===== config.mk =====
export PLATFORM = asap7
export DESIGN_NAME = sub_3op_serial
export DESIGN_NICKNAME = d
export VERILOG_FILES = /design/src/rtl/sub_3op_serial.sv
export SDC_FILE = /design/constraint.sdc
export NUM_CORES = 1
export LEC_CHECK = 0
export ABC_AREA = 1
export CAP_MARGIN = 25
export CORE_ASPECT_RATIO = 1.5
export CORE_MARGIN = 1
export CORE_UTILIZATION = 50
export CORNER = BC
export DETAILED_ROUTE_END_ITERATION = 8
export DONT_BUFFER_PORTS = 1
export PLACE_DENSITY = 0.78
export SETUP_SLACK_MARGIN = 5.0
export SLEW_MARGIN = 40
export SYNTH_ARGS = -nofsm -noshare
export SYNTH_HDL_FRONTEND = slang
export SYNTH_SLANG_ARGS = --single-unit

===== constraint.sdc =====
# times in ps, capacitances in fF
create_clock -name clk -period 450 [get_ports clk]
set_clock_uncertainty 10 [all_clocks]
set_input_delay 90 -clock clk [delete_from_list [all_inputs] [get_ports clk]]
set_output_delay 90 -clock clk [all_outputs]
set_load 3 [all_outputs]

===== src/rtl/sub_3op_serial.sv =====
`default_nettype none
// ==========================================================================
// sub_3op_serial : digit-serial D = A - B - C - Bin, DIGIT bits per clock.
// Revision 1.0
// ==========================================================================
module sub_3op_serial #(
  parameter int WIDTH = 16,
  parameter int DIGIT = 4
) (
  input  logic               clk,
  input  logic               rst,
  input  logic               start,
  input  logic [WIDTH-1:0]   A,
  input  logic [WIDTH-1:0]   B,
  input  logic [WIDTH-1:0]   C,
  input  logic               Bin,
  output logic               busy,
  output logic               done,
  output logic [WIDTH+1:0]   D,
  output logic               neg,
  output logic               zero
);

  localparam int N  = WIDTH / DIGIT;
  localparam int IW = (N > 1) ? $clog2(N) : 1;
  localparam logic [IW-1:0] C_LAST = IW'(N - 1);

  typedef enum logic [1:0] {
    IDLE = 2'd0,
    CALC = 2'd1,
    DONE = 2'd2
  } state_t;

  state_t           state_q, state_d;
  logic [IW-1:0]    idx_q, idx_d;
  logic [1:0]       br_q, br_d;
  logic [WIDTH-1:0] a_q, a_d, b_q, b_d, c_q, c_d;
  logic [WIDTH-1:0] res_q, res_d;
  logic [WIDTH+1:0] d_q, d_d;

  logic [DIGIT+1:0]       w_slice_diff;
  logic [1:0]             w_borrow_nxt;
  logic [WIDTH+DIGIT-1:0] w_res_shift;
  logic [WIDTH-1:0]       w_res_nxt;

  // Borrow between slices ranges 0..2 (two subtrahends plus the incoming borrow).
  assign w_slice_diff = {2'b00, a_q[DIGIT-1:0]} - {2'b00, b_q[DIGIT-1:0]}
                      - {2'b00, c_q[DIGIT-1:0]} - {{DIGIT{1'b0}}, br_q};
  assign w_borrow_nxt = 2'b00 - w_slice_diff[DIGIT+1:DIGIT];
  assign w_res_shift  = {w_slice_diff[DIGIT-1:0], res_q};
  assign w_res_nxt    = w_res_shift[WIDTH+DIGIT-1:DIGIT];

  always_ff @(posedge clk or posedge rst) begin
    if (rst) begin
      state_q <= IDLE;
      idx_q   <= '0;
      br_q    <= '0;
      a_q     <= '0;
      b_q     <= '0;
      c_q     <= '0;
      res_q   <= '0;
      d_q     <= '0;
    end else begin
      state_q <= state_d;
      idx_q   <= idx_d;
      br_q    <= br_d;
      a_q     <= a_d;
      b_q     <= b_d;
      c_q     <= c_d;
      res_q   <= res_d;
      d_q     <= d_d;
    end
  end

  always_comb begin
    state_d = state_q;
    idx_d   = idx_q;
    br_d    = br_q;
    a_d     = a_q;
    b_d     = b_q;
    c_d     = c_q;
    res_d   = res_q;
    d_d     = d_q;
    case (state_q)
      IDLE: begin
        if (start) begin
          a_d     = A;
          b_d     = B;
          c_d     = C;
          br_d    = {1'b0, Bin};
          idx_d   = '0;
          state_d = CALC;
        end
      end
      CALC: begin
        a_d   = a_q >> DIGIT;
        b_d   = b_q >> DIGIT;
        c_d   = c_q >> DIGIT;
        br_d  = w_borrow_nxt;
        res_d = w_res_nxt;
        idx_d = idx_q + IW'(1);
        if (idx_q == C_LAST) begin
          // Final borrow of 0/1/2 becomes the two sign bits 00/11/10.
          d_d     = {2'b00 - w_borrow_nxt, w_res_nxt};
          state_d = DONE;
        end
      end
      DONE:    state_d = IDLE;
      default: state_d = IDLE;
    endcase
  end

  assign busy = (state_q != IDLE);
  assign done = (state_q == DONE);
  assign D    = d_q;
  assign neg  = d_q[WIDTH+1];
  assign zero = (d_q == '0);

endmodule
`default_nettype wire

# --- Word-level counts from Yosys, hierarchy flattened ---
# Index checks and enable logic that the tools add are counted.
totals:
  register_bits: 88
  inputBits: 52
  out_inout_bits: 22
  word_cells: 39
classes:
  n_addsub: 6
  n_eq_ne: 5
  muxes: 13
  reduce_logical: 7
op_table:
  columns: ["op", "n"]
  rows:
  - ["one-hot mux 16 bit (2 select lines)", 3]
  - ["two-way mux 16 bit", 3]
  - ["zero test 18 bit", 1]
  - ["one-hot mux 2 bit (2 select lines)", 3]
  - ["two-way mux 2 bit", 4]
  - ["AND reduction 2 bit", 3]
  - ["subtractor 5 x 5 -> 6 bit", 1]
  - ["subtractor 6 x 2 -> 6 bit", 1]
  - ["subtractor 4 x 4 -> 5 bit", 1]
  - ["equality test 2 bit (second input constant)", 2]
  - ["!= test 2 bit (second input constant)", 2]
  - ["nonzero test 2 bit", 2]
  - ["subtractor 1 x 2 -> 2 bit (first input constant)", 2]
  - ["adder 2 x 1 -> 2 bit (second input constant)", 1]
  - ["equality test 2 x 1 -> 1 bit (second input constant)", 1]
  - ["zero test 2 bit", 1]

# --- Depth between registers and ports, before layout ---
# Gate-level depths: netlist of run 1.
depth:
  ltp_word: 5
  depth_mapped: 13
  mapped_depth_nobuf: 13

# --- Worst setup path before layout of run 1 ---
# OpenSTA, ideal clock, no wires.
synth_path:
  path_kind: "register to register"
  startpoint: "register b_q[0]"
  endpoint: "register br_q[0]"
  setup_time_ps: 14.9
  arrival_time_ps: 319.0
  t_required_ps: 425.1
  slack_ps: 106.0
  stages_incl_launch_ff: 14
  path_buffers: 0
  period_less_slack_ps: 344.0
  cell_sequence: "DFFASRHQNx1 INVx1 NAND2x1 FAx1 FAx1 INVx1 FAx1 XOR2x2 FAx1 INVx1 OAI21x1 NAND2x1 OAI21x1 NAND2x1"
synth_between:
  elab_chain_cells: 5
synth_lines:
  columns: ["item", "line", "source"]
  rows:
  - ["start, declared", "37", "logic [WIDTH-1:0] a_q, a_d, b_q, b_d, c_q, c_d;"]
  - ["start signal, assigned", "59", "b_q <= '0;"]
  - ["start signal, assigned", "68", "b_q <= b_d;"]
  - ["subtractor 4 x 4 -> 5 bit", "47", "assign w_slice_diff = {2'b00, a_q[DIGIT-1:0]} - {2'b00, b_q[DIGIT-1:0]}"]
  - ["subtractor 5 x 5 -> 6 bit", "48", "- {2'b00, c_q[DIGIT-1:0]} - {{DIGIT{1'b0}}, br_q};"]
  - ["subtractor 6 x 2 -> 6 bit", "48", null]
  - ["subtractor 1 x 2 -> 2 bit", "49", "assign w_borrow_nxt = 2'b00 - w_slice_diff[DIGIT+1:DIGIT];"]
  - ["one-hot mux 2 bit (2 select lines)", "84", "case (state_q)"]
  - ["end signal, assigned", "66", "br_q <= br_d;"]
  - ["end, declared", "36", "logic [1:0] br_q, br_d;"]
# Every way passes these cells.
# A chain may end at the register's enable or synchronous reset.

# --- Worst setup path after layout of run 1 ---
# Ends and elaborated chain as after synthesis.

==> results of run 1 <==
## logic make-up after synthesis
| kind of cell | Yosys count |
|---|---|
| adder cells (fa/ha/maj) | 7 |
| AO/OA/AOI/OAI | 127 |
| XOR/XNOR | 4 |
| buffers and inverters | 93 |
| flip-flops | 84 |
| other | 1 |
| AND/OR/NAND/NOR | 109 |
## sequential cells by signal, indices dropped and copies added (netlist names)
| name | count |
|---|---|
| D | 18 |
| br_q | 2 |
| c_q | 16 |
| a_q | 16 |
| res_q | 12 |
| b_q | 16 |
| state_q | 2 |
| idx_q | 2 |
## metrics by stage
| stage | power [mW] | cell area (um^2) | utilization (%) | setup slack, ps |
|---|---|---|---|---|
| after global routing | 1.790 | 69.17 | 56.81 | 62.63 |
| after floorplan | 1.478 | 65.42 | - | 106.0 |
| final | 1.722 | 69.17 | 56.81 | 79.04 |
| after detailed placement | 1.528 | 66.38 | 54.53 | 81.30 |
| after CTS | 1.718 | 68.35 | 56.14 | 77.14 |
| after global placement | 1.507 | 66.38 | 54.53 | 93.04 |
## critical path: stages, from the launching register on
cell and delay (ps):
DFFASRHQNx1 47, INVx1 14, NAND2x1 10, FAx1 22, FAx1 19, INVx1 13
FAx1 84, XOR2x2 44, FAx1 31, INVx1 18, OAI21x1 11, NAND2x1 13
OAI21x1 9, NAND2x1 9
## layer usage
layer | wire length [um] | global-route usage, % | vias up
M7 | 0 | 0 | -
M6 | 0 | 0 | 0
M5 | 74 | 4.165 | 0
M4 | 100 | 3.026 | 54
M3 | 555 | 16.25 | 176
M2 | 343 | 15.38 | 2077
M1 | - | - | 1417
## power by group through the flow
stage / clock network, mW / registers [mW] / logic (mW)
floorplan: 0 / 0.555 / 0.923
global placement: 0 / 0.568 / 0.938
detailed placement: 0 / 0.572 / 0.956
CTS: 0.198 / 0.564 / 0.957
global route: 0.205 / 0.570 / 1.01
finish: 0.196 / 0.562 / 0.964
## cell type report
class | count | area [um^2] | share of cell area (%)
Clock buffer | 14 | 1.808 | 2.614
Clock inverter | 2 | 0.1604 | 0.2319
Inverter | 66 | 2.945 | 4.258
Multi-Input combinational cell | 247 | 24.65 | 35.65
Sequential cell | 84 | 31.84 | 46.04
Tap cell | 100 | 2.916 | 4.216
Tie cell | 84 | 3.674 | 5.312
Timing Repair Buffer | 7 | 1.166 | 1.686
## final timing paths
kind,startpoint,endpoint,slack [ps],depth (start not counted)
worst max-delay path,b_q[0]$_DFFE_PP0P_,br_q[0]$_DFFE_PP0P_,79,13
worst min-delay path,rst,D[0]$_DFFE_PP0P_,30,1
worst max register to register,b_q[0]$_DFFE_PP0P_,br_q[0]$_DFFE_PP0P_,79,13
worst min register to register,res_q[10]$_DFFE_PP0P_,res_q[6]$_DFFE_PP0P_,33,1
max in group asynchronous,rst,br_q[1]$_DFFE_PP0P_,307,3
min in group clk,res_q[10]$_DFFE_PP0P_,res_q[6]$_DFFE_PP0P_,33,1
## cell usage in the layout, fill, tap and decap left out
cell type and count:
BUFx8 2, BUFx12f 1, NAND3x1 1, INVx1 62, BUFx12 3, INVx4 1, XNOR2x2 2, OA22x2 15
OAI21x1 8, TIEHIx1 84, NOR3x1 1, BUFx4 9, BUFx3 4, OAI22x1 1, XOR2x2 2, OA21x2 1
NOR2x1 73, OA211x2 1, INVx2 4, DFFASRHQNx1 84, BUFx16f 1, AO32x1 13, NAND2x1 7, AOI21x1 1
BUFx2 1, AND3x1 3, FAx1 7, AND2x2 18, AO21x1 87, AND4x1 4, NAND2x2 2, INVx3 1
==> results.sh, run 1 <==
export IMPL_place_congestion=0.5309
export IMPL_core_area_um2=121.7
export IMPL_ys_warn_count=1
export IMPL_critPathKind="reg2reg"
export IMPL_grt_max_degree=72
export IMPL_synth_compound_area_share_pct=20.60
export IMPL_ctsResizeCount=0
export IMPL_synthFlopType="DFFASRHQNx1"
export IMPL_cts_tree="built"
export IMPL_grt_pass1_wl_um=1744
export IMPL_yosysTopAreaCell="DFFASRHQNx1"
export IMPL_syn_area_um2=61.79
export IMPL_switchingPower_mw=0.7363
export IMPL_drt_initial_drc_count=164
export IMPL_h_tree_depth=3
export IMPL_via_per_inst=6.166
export IMPL_crit_path_end_kind="register"
export IMPL_grt_pass1_vias=3792
export IMPL_synth_comb_area_leader="compound AO/OA/AOI/OAI gates"
export IMPL_combPwrFrac_pct=56.0
export IMPL_drive_above_1_share_pct=13.49
export IMPL_syn_inst=425
export IMPL_hp_class="in2async"
export IMPL_leakagePower_nw=27.67
export IMPL_seq_power_share_pct=32.6
export IMPL_syn_area_per_cell_um2=0.1454
export IMPL_setup_viol_count_final=0
export IMPL_final_antenna_net_count=0
export IMPL_clock_sinks=84
export IMPL_num_vias=3724
export IMPL_swShare_pct=42.75
export IMPL_pin_count=74
export IMPL_synth_simple_area_share_pct=15.95
export IMPL_synth_common_cells="AO21x1, DFFASRHQNx1, NOR2x1"
export IMPL_p_per_area_nw_per_um2=24900
export IMPL_tightest_slew_ps=163.6
export IMPL_synth_seq_area_share_pct=51.53
export IMPL_nets=558
export IMPL_cts_buffers=9
export IMPL_fin_crit_ps=371.0
export IMPL_fillers=615
export IMPL_antennaDiodeCount=0
export IMPL_fp_dieW_um=11.08
export IMPL_slew_headroom_pct=48.87
export IMPL_required_ps=474
export IMPL_insertion_delay_ps=48
export IMPL_status="completed"
export IMPL_post_cts_setup_buffer_count=0
export IMPL_finalHoldViolCount=0
export IMPL_rsz0062_at_grt="no"
export IMPL_crit_fanout=5
export IMPL_numPortBuffers=0
export IMPL_initial_utilization_pct=50.75
export IMPL_slew_viol_final=0
export IMPL_cts_root_buf="BUFx4"
export IMPL_gr_total_overflow=0
export IMPL_min_period_over_period_pct=82.43
export IMPL_cp_start_kind="register"
export IMPL_die_area_um2=172.9
export IMPL_grt_usage_pct=7.896
export IMPL_wire_per_inst_um=1.776
export IMPL_area_growth_pct=11.94
export IMPL_yosys_area_share_adder_pct=2.312
export IMPL_dr_pass1_iters=4
export IMPL_synthXorXnorAreaFrac_pct=1.038
export IMPL_hold_slack_ps=30.10
export IMPL_clock_fmax_mhz=2696
export IMPL_setup_tns_final_ps=0
export IMPL_synth_top_area_share_pct=51.53
export IMPL_async_reset_ff_share_pct=100.0
export IMPL_layout_cells_non_filler=604
export IMPL_cts_buffer_depth=2
export IMPL_rows=50
export IMPL_synth_area_leaders="DFFASRHQNx1, AO21x1, NOR2x1, INVx1, OA22x2"
export IMPL_place_hpwl_um=788.3
export IMPL_cap_viol_max_count=0
export IMPL_ys_ff_latch=84
export IMPL_clkPwrFrac_pct=11.4
export IMPL_internal_power_mw=0.9861
export IMPL_hold_buffers=0
export IMPL_ys_types=27
export IMPL_ir_drop_mv=6.964
export IMPL_yosysMostFrequentCell="AO21x1"
export IMPL_wirelength_um=1073
export IMPL_drc=0
export IMPL_fp_dieH_um=15.61
export IMPL_crit_arrival_ps=395
export IMPL_clkTransAtPathRegs_ps=19
export IMPL_dp_cells=585
Power figures use the tool's default switching activity.
==> run 2: changes to the inputs <==
- PLACE_DENSITY: 0.78 -> 0.8
- clock period: 450 -> 311 ps (I/O delays scaled with it)
==> run 2 against run 1 <==
Against the previous run: the flow now finishes with violations (setup timing); utilization increased by 0.32 points; final cell count increased by 1.3%; worst hold slack got worse by 27 ps; wire length decreased by 0.56%; flip-flop and latch count unchanged.
==> results.sh, run 2 (same netlist as run 1, synthesis figures left out) <==
export IMPL_fp_dieW_um=11.08
export IMPL_critical_path_cell_chain="INVx1 -> NAND2x1 -> FAx1 -> FAx1 -> INVx1 -> FAx1 -> XOR2x2 -> FAx1 -> BUFx3 -> NAND3x1 -> NAND2x1 -> OAI21x1 -> NAND2x1"
export IMPL_fin_crit_ps=312.4
export IMPL_setup_ws_ps=-1.383
export IMPL_largest_register_ffs=18
export IMPL_grt_usage_pct=7.752
export IMPL_die_area_um2=172.9
export IMPL_min_period_over_period_pct=100.4
export IMPL_dr_pass1_iters=4
export IMPL_clock_fmax_mhz=3201
export IMPL_reg2reg_slack_ps=-1
export IMPL_cp_start_kind="register"
export IMPL_cts_buffers=9
export IMPL_path_common_cell="FAx1"
export IMPL_violations="setup timing"
export IMPL_gr_total_overflow=0
export IMPL_crit_path_end_kind="register"
export IMPL_h_tree_depth=3
export IMPL_critPathSlowestCell="FAx1"
export IMPL_drc=0
export IMPL_nets=566
export IMPL_hold_slack_ps=3.509
export IMPL_reg2reg_depth=13
export IMPL_crit_arrival_ps=337
export IMPL_holdPathStages=1
export IMPL_cts_tree="built"
export IMPL_min_from="C[12]"
export IMPL_clock_sinks=84
export IMPL_wire_per_inst_um=1.743
export IMPL_finalHoldViolCount=0
export IMPL_r2r_start="b_q[0]$_DFFE_PP0P_"
export IMPL_grt_max_degree=72
export IMPL_critPathMaxStageDelay_ps=52
export IMPL_drt_initial_drc_count=173
export IMPL_required_ps=335
export IMPL_drive_above_1_share_pct=14.84
export IMPL_fp_dieH_um=15.61
export IMPL_core_area_um2=121.7
export IMPL_via_per_inst=6.158
export IMPL_pin_count=74
export IMPL_critPathKind="reg2reg"
export IMPL_slew_headroom_pct=51.77
export IMPL_grt_pass1_wl_um=1717
export IMPL_ctsResizeCount=0
export IMPL_cts_buffer_depth=2
export IMPL_num_vias=3769
export IMPL_insertion_delay_ps=48
export IMPL_layout_commonest_cell="AO21x1"
export IMPL_grt_pass1_vias=3685
export IMPL_clkTransAtPathRegs_ps=20
export IMPL_place_congestion=0.5357
export IMPL_hold_path_end="c_q[12]$_DFFE_PP0P_"
export IMPL_status="complete, but fails checks"
export IMPL_rsz0062_at_grt="yes"
export IMPL_cap_viol_max_count=0
export IMPL_r2r_end="br_q[0]$_DFFE_PP0P_"
export IMPL_crit_fanout=3
export IMPL_numPortBuffers=0
export IMPL_cts_root_buf="BUFx4"
export IMPL_antennaDiodeCount=0
export IMPL_crit_buf_inv=3
export IMPL_rows=50
export IMPL_hp_class="in2reg"
export IMPL_area_growth_pct=12.58
export IMPL_tightest_slew_ps=154.3
export IMPL_place_hpwl_um=793.7
export IMPL_slew_viol_final=0
export IMPL_wirelength_um=1067
export IMPL_final_antenna_net_count=0
export IMPL_crit_start="b_q[0]$_DFFE_PP0P_"
export IMPL_hold_buffers=0
export IMPL_initial_utilization_pct=50.75
export IMPL_cpLargestDelayFamily="adder cells"
export IMPL_setup_viol_count_final=1
export IMPL_layout_common_cells="AO21x1, DFFASRHQNx1, TIEHIx1, NOR2x1, INVx1"
## run 2: changes by cell type in the layout (fill, tap and decap cells not counted)
| cell | change |
|---|---|
| BUFx2 | -1 |
| BUFx12 | -2 |
| BUFx3 | +8 |
| BUFx6f | +3 |
| BUFx8 | -1 |
| INVx5 | +2 |
| CKINVDCx6p67 | +1 |
| BUFx12f | -1 |
| BUFx16f | -1 |
## run 2: final cells by class
| cell class | count | area (um^2) |
|---|---|---|
| tie cells | 84 | 3.674 |
| clock inverters | 5 | 0.7144 |
| repair buffers | 15 | 1.487 |
| fillers | 610 | 52.18 |
| multi-input cells | 247 | 24.65 |
| inverters | 66 | 2.945 |
| clock buffers | 11 | 1.327 |
| well taps | 100 | 2.916 |
| flip-flops and latches | 84 | 31.84 |
## run 2: per-layer routing
layer  GRT usage, %  up-vias  wire (um)
M1                -     1433          -
M7                0        -          0
M3            16.10      211        542
M2            15.19     2071        341
M4            3.166       54        115
M5            3.620        0         67
M6                0        0          0
## run 2: worst max path at each step
stage                     cells after the start  slack, ps                  end
after global placement                       13          4  br_q[0]$_DFFE_PP0P_
after CTS                                    13          1  br_q[0]$_DFFE_PP0P_
after global routing                         13        -13  br_q[0]$_DFFE_PP0P_
after detailed placement                     13         -5  br_q[0]$_DFFE_PP0P_
final                                        13         -1  br_q[0]$_DFFE_PP0P_
after floorplan                              13        -31  br_q[0]$_DFFE_PP0P_
## run 2: stage by stage
step           setup slack, ps  utilization, %  instances  TNS [ps]  instance area, um^2
2_1_floorplan           -30.86               -        508    -132.3                65.42
3_3_place_gp             3.753           55.17        592         0                67.17
3_5_place_dp            -5.019           55.17        592    -5.019                67.17
4_1_cts                  1.049           57.07        611         0                69.47
5_1_grt                 -12.84           57.14        612    -38.65                69.56
6_report                -1.383           57.14        612    -1.383                69.56
## run 2: repair_timing
item | in CTS | in global routing
setup endpoints to repair | 4 | 6
pin swaps | 3 | 4
setup buffers | 3 | 2
Power of run 2 is not shown: default switching activity piles up to over one toggle a cycle in this logic, so the estimate is an artifact.
==> run 3: changes to the inputs <==
- MAX_ROUTING_LAYER: unset -> M5
==> run 3 against run 2 <==
Against the previous run: the flow still finishes with violations (setup timing); fmax shrank 1.0%; worst hold slack gained 1.1 ps; final cell count is the same; sequential share of layout area grew 0.11 points; clock-buffer cell count grew 3; critical path type unchanged; critical endpoint unchanged.
==> results.sh, run 3 (same netlist as run 1, synthesis figures left out) <==
export IMPL_fillers=627
export IMPL_fin_crit_ps=315.6
export IMPL_setup_viol_count_final=1
export IMPL_rsz0062_at_grt="yes"
export IMPL_area_growth_pct=12.32
export IMPL_initial_utilization_pct=50.75
export IMPL_cp_start_kind="register"
export IMPL_dp_cells=592
export IMPL_cap_viol_max_count=0
export IMPL_dpl_cell_area_um2=67.17
export IMPL_min_from="C[14]"
export IMPL_tightest_slew_ps=147.8
export IMPL_critical_path_cell_chain="INVx1 -> NAND2x1 -> FAx1 -> FAx1 -> INVx1 -> FAx1 -> XOR2x2 -> FAx1 -> BUFx3 -> NAND3x1 -> NAND2x1 -> OAI21x1 -> NAND2x1"
export IMPL_r2r_start="b_q[0]$_DFFE_PP0P_"
export IMPL_cts_root_buf="BUFx4"
export IMPL_numPortBuffers=0
export IMPL_drive_above_1_share_pct=14.84
export IMPL_crit_buf_inv=3
export IMPL_h_tree_depth=3
export IMPL_holdPathStages=1
export IMPL_cts_tree="built"
export IMPL_setup_ws_ps=-4.551
export IMPL_num_vias=3769
export IMPL_layout_cells_non_filler=612
export IMPL_crit_arrival_ps=339
export IMPL_layout_commonest_cell="AO21x1"
export IMPL_grt_pass1_wl_um=1761
export IMPL_wire_per_inst_um=1.788
export IMPL_critPathKind="reg2reg"
export IMPL_finalInstanceArea_um2=69.40
export IMPL_largest_register_ffs=18
export IMPL_required_ps=334
export IMPL_hold_path_end="c_q[14]$_DFFE_PP0P_"
export IMPL_gr_total_overflow=0
export IMPL_cts_buffer_depth=2
export IMPL_drc=0
export IMPL_crit_start="b_q[0]$_DFFE_PP0P_"
export IMPL_place_ws_ps=-5.014
export IMPL_fp_dieH_um=15.61
export IMPL_grt_pass1_vias=3733
export IMPL_clock_sinks=84
export IMPL_via_per_inst=6.158
export IMPL_pin_count=74
export IMPL_ctsResizeCount=0
export IMPL_fp_dieW_um=11.08
export IMPL_slew_viol_final=0
export IMPL_wirelength_um=1094
export IMPL_cpLargestDelayFamily="adder cells"
export IMPL_reg2reg_depth=13
export IMPL_postLayoutCoreUtil_pct=57.01
export IMPL_r2r_end="br_q[0]$_DFFE_PP0P_"
export IMPL_gr_usage_m4_pct=2.467
export IMPL_antennaDiodeCount=0
export IMPL_crit_path_end_kind="register"
export IMPL_critPathMaxStageDelay_ps=55
export IMPL_path_common_cell="FAx1"
export IMPL_nets=566
export IMPL_final_antenna_net_count=0
export IMPL_dr_pass1_iters=4
export IMPL_crit_fanout=3
export IMPL_place_congestion=0.5839
export IMPL_grt_max_degree=72
export IMPL_cts_buffers=9
export IMPL_core_area_um2=121.7
export IMPL_violations="setup timing"
export IMPL_layout_common_cells="AO21x1, DFFASRHQNx1, TIEHIx1, NOR2x1, INVx1"
export IMPL_die_area_um2=172.9
export IMPL_grtUsagem3_pct=17.06
export IMPL_insertion_delay_ps=48
export IMPL_hp_class="in2reg"
export IMPL_rows=50
export IMPL_clock_fmax_mhz=3169
export IMPL_m2_usage_pct=15.46
export IMPL_status="complete, but fails checks"
export IMPL_place_hpwl_um=810.7
export IMPL_grt_usage_pct=10.41
export IMPL_min_period_over_period_pct=101.5
export IMPL_top_usage_layer="M3"
export IMPL_finalHoldViolCount=0
export IMPL_slew_headroom_pct=53.80
export IMPL_drt_initial_drc_count=93
export IMPL_clkTransAtPathRegs_ps=19
export IMPL_reg2reg_slack_ps=-5
export IMPL_critPathSlowestCell="FAx1"
-- run 3: changes by cell type in the layout (fill, tap and decap cells not counted) --
cell	change
CKINVDCx6p67	-1
INVx4	-1
BUFx2	+2
BUFx12	+1
INVx5	-1
-- run 3: area by class of cell --
| type | count | area [um^2] | area share [%] |
|---|---|---|---|
| clock inverters | 2 | 0.1750 | 0.2521 |
| flip-flops and latches | 84 | 31.84 | 45.88 |
| well taps | 100 | 2.916 | 4.202 |
| tie cells | 84 | 3.674 | 5.294 |
| inverters | 66 | 2.945 | 4.244 |
| clock buffers | 14 | 1.706 | 2.458 |
| repair buffers | 15 | 1.487 | 2.143 |
| multi-input cells | 247 | 24.65 | 35.53 |
-- run 3: worst register-to-register path, stage by stage, from the launching register on --
cell	delay, ps
DFFASRHQNx1	45
INVx1	12
NAND2x1	13
FAx1	20
FAx1	21
INVx1	13
FAx1	55
XOR2x2	28
FAx1	25
BUFx3	21
NAND3x1	8
NAND2x1	12
OAI21x1	9
NAND2x1	11
-- run 3: through the flow --
step / hold slack, ps / setup TNS (ps)
after floorplan: 30.17 / -132.3
after global placement: 34.48 / 0
after detailed placement: 35.30 / -5.014
after CTS: 3.671 / -1.493
after global routing: 1.434 / -43.77
final: 4.597 / -4.551
-- run 3: layer usage --
| layer | wire, um | share of wire, % |
|---|---|---|
| M2 | 351 | 32 |
| M3 | 580 | 53 |
| M4 | 101 | 9.2 |
| M5 | 60 | 5.5 |
| M6 | 0 | 0 |
| M7 | 0 | 0 |
-- run 3: worst max path at each step --
stage	to	cells after the start	slack [ps]
final	br_q[0]$_DFFE_PP0P_	13	-5
after global routing	br_q[0]$_DFFE_PP0P_	13	-15
after CTS	br_q[0]$_DFFE_PP0P_	13	-1
after detailed placement	br_q[0]$_DFFE_PP0P_	13	-5
after global placement	br_q[0]$_DFFE_PP0P_	13	3
after floorplan	br_q[0]$_DFFE_PP0P_	13	-31
-- run 3: what timing repair did --
action | in CTS | in global routing
pin swaps | 3 | 2
hold buffers | 0 | 0
setup buffers | 4 | 0
setup endpoints to repair | 4 | 6
Power of run 3 is left out for the same reason.
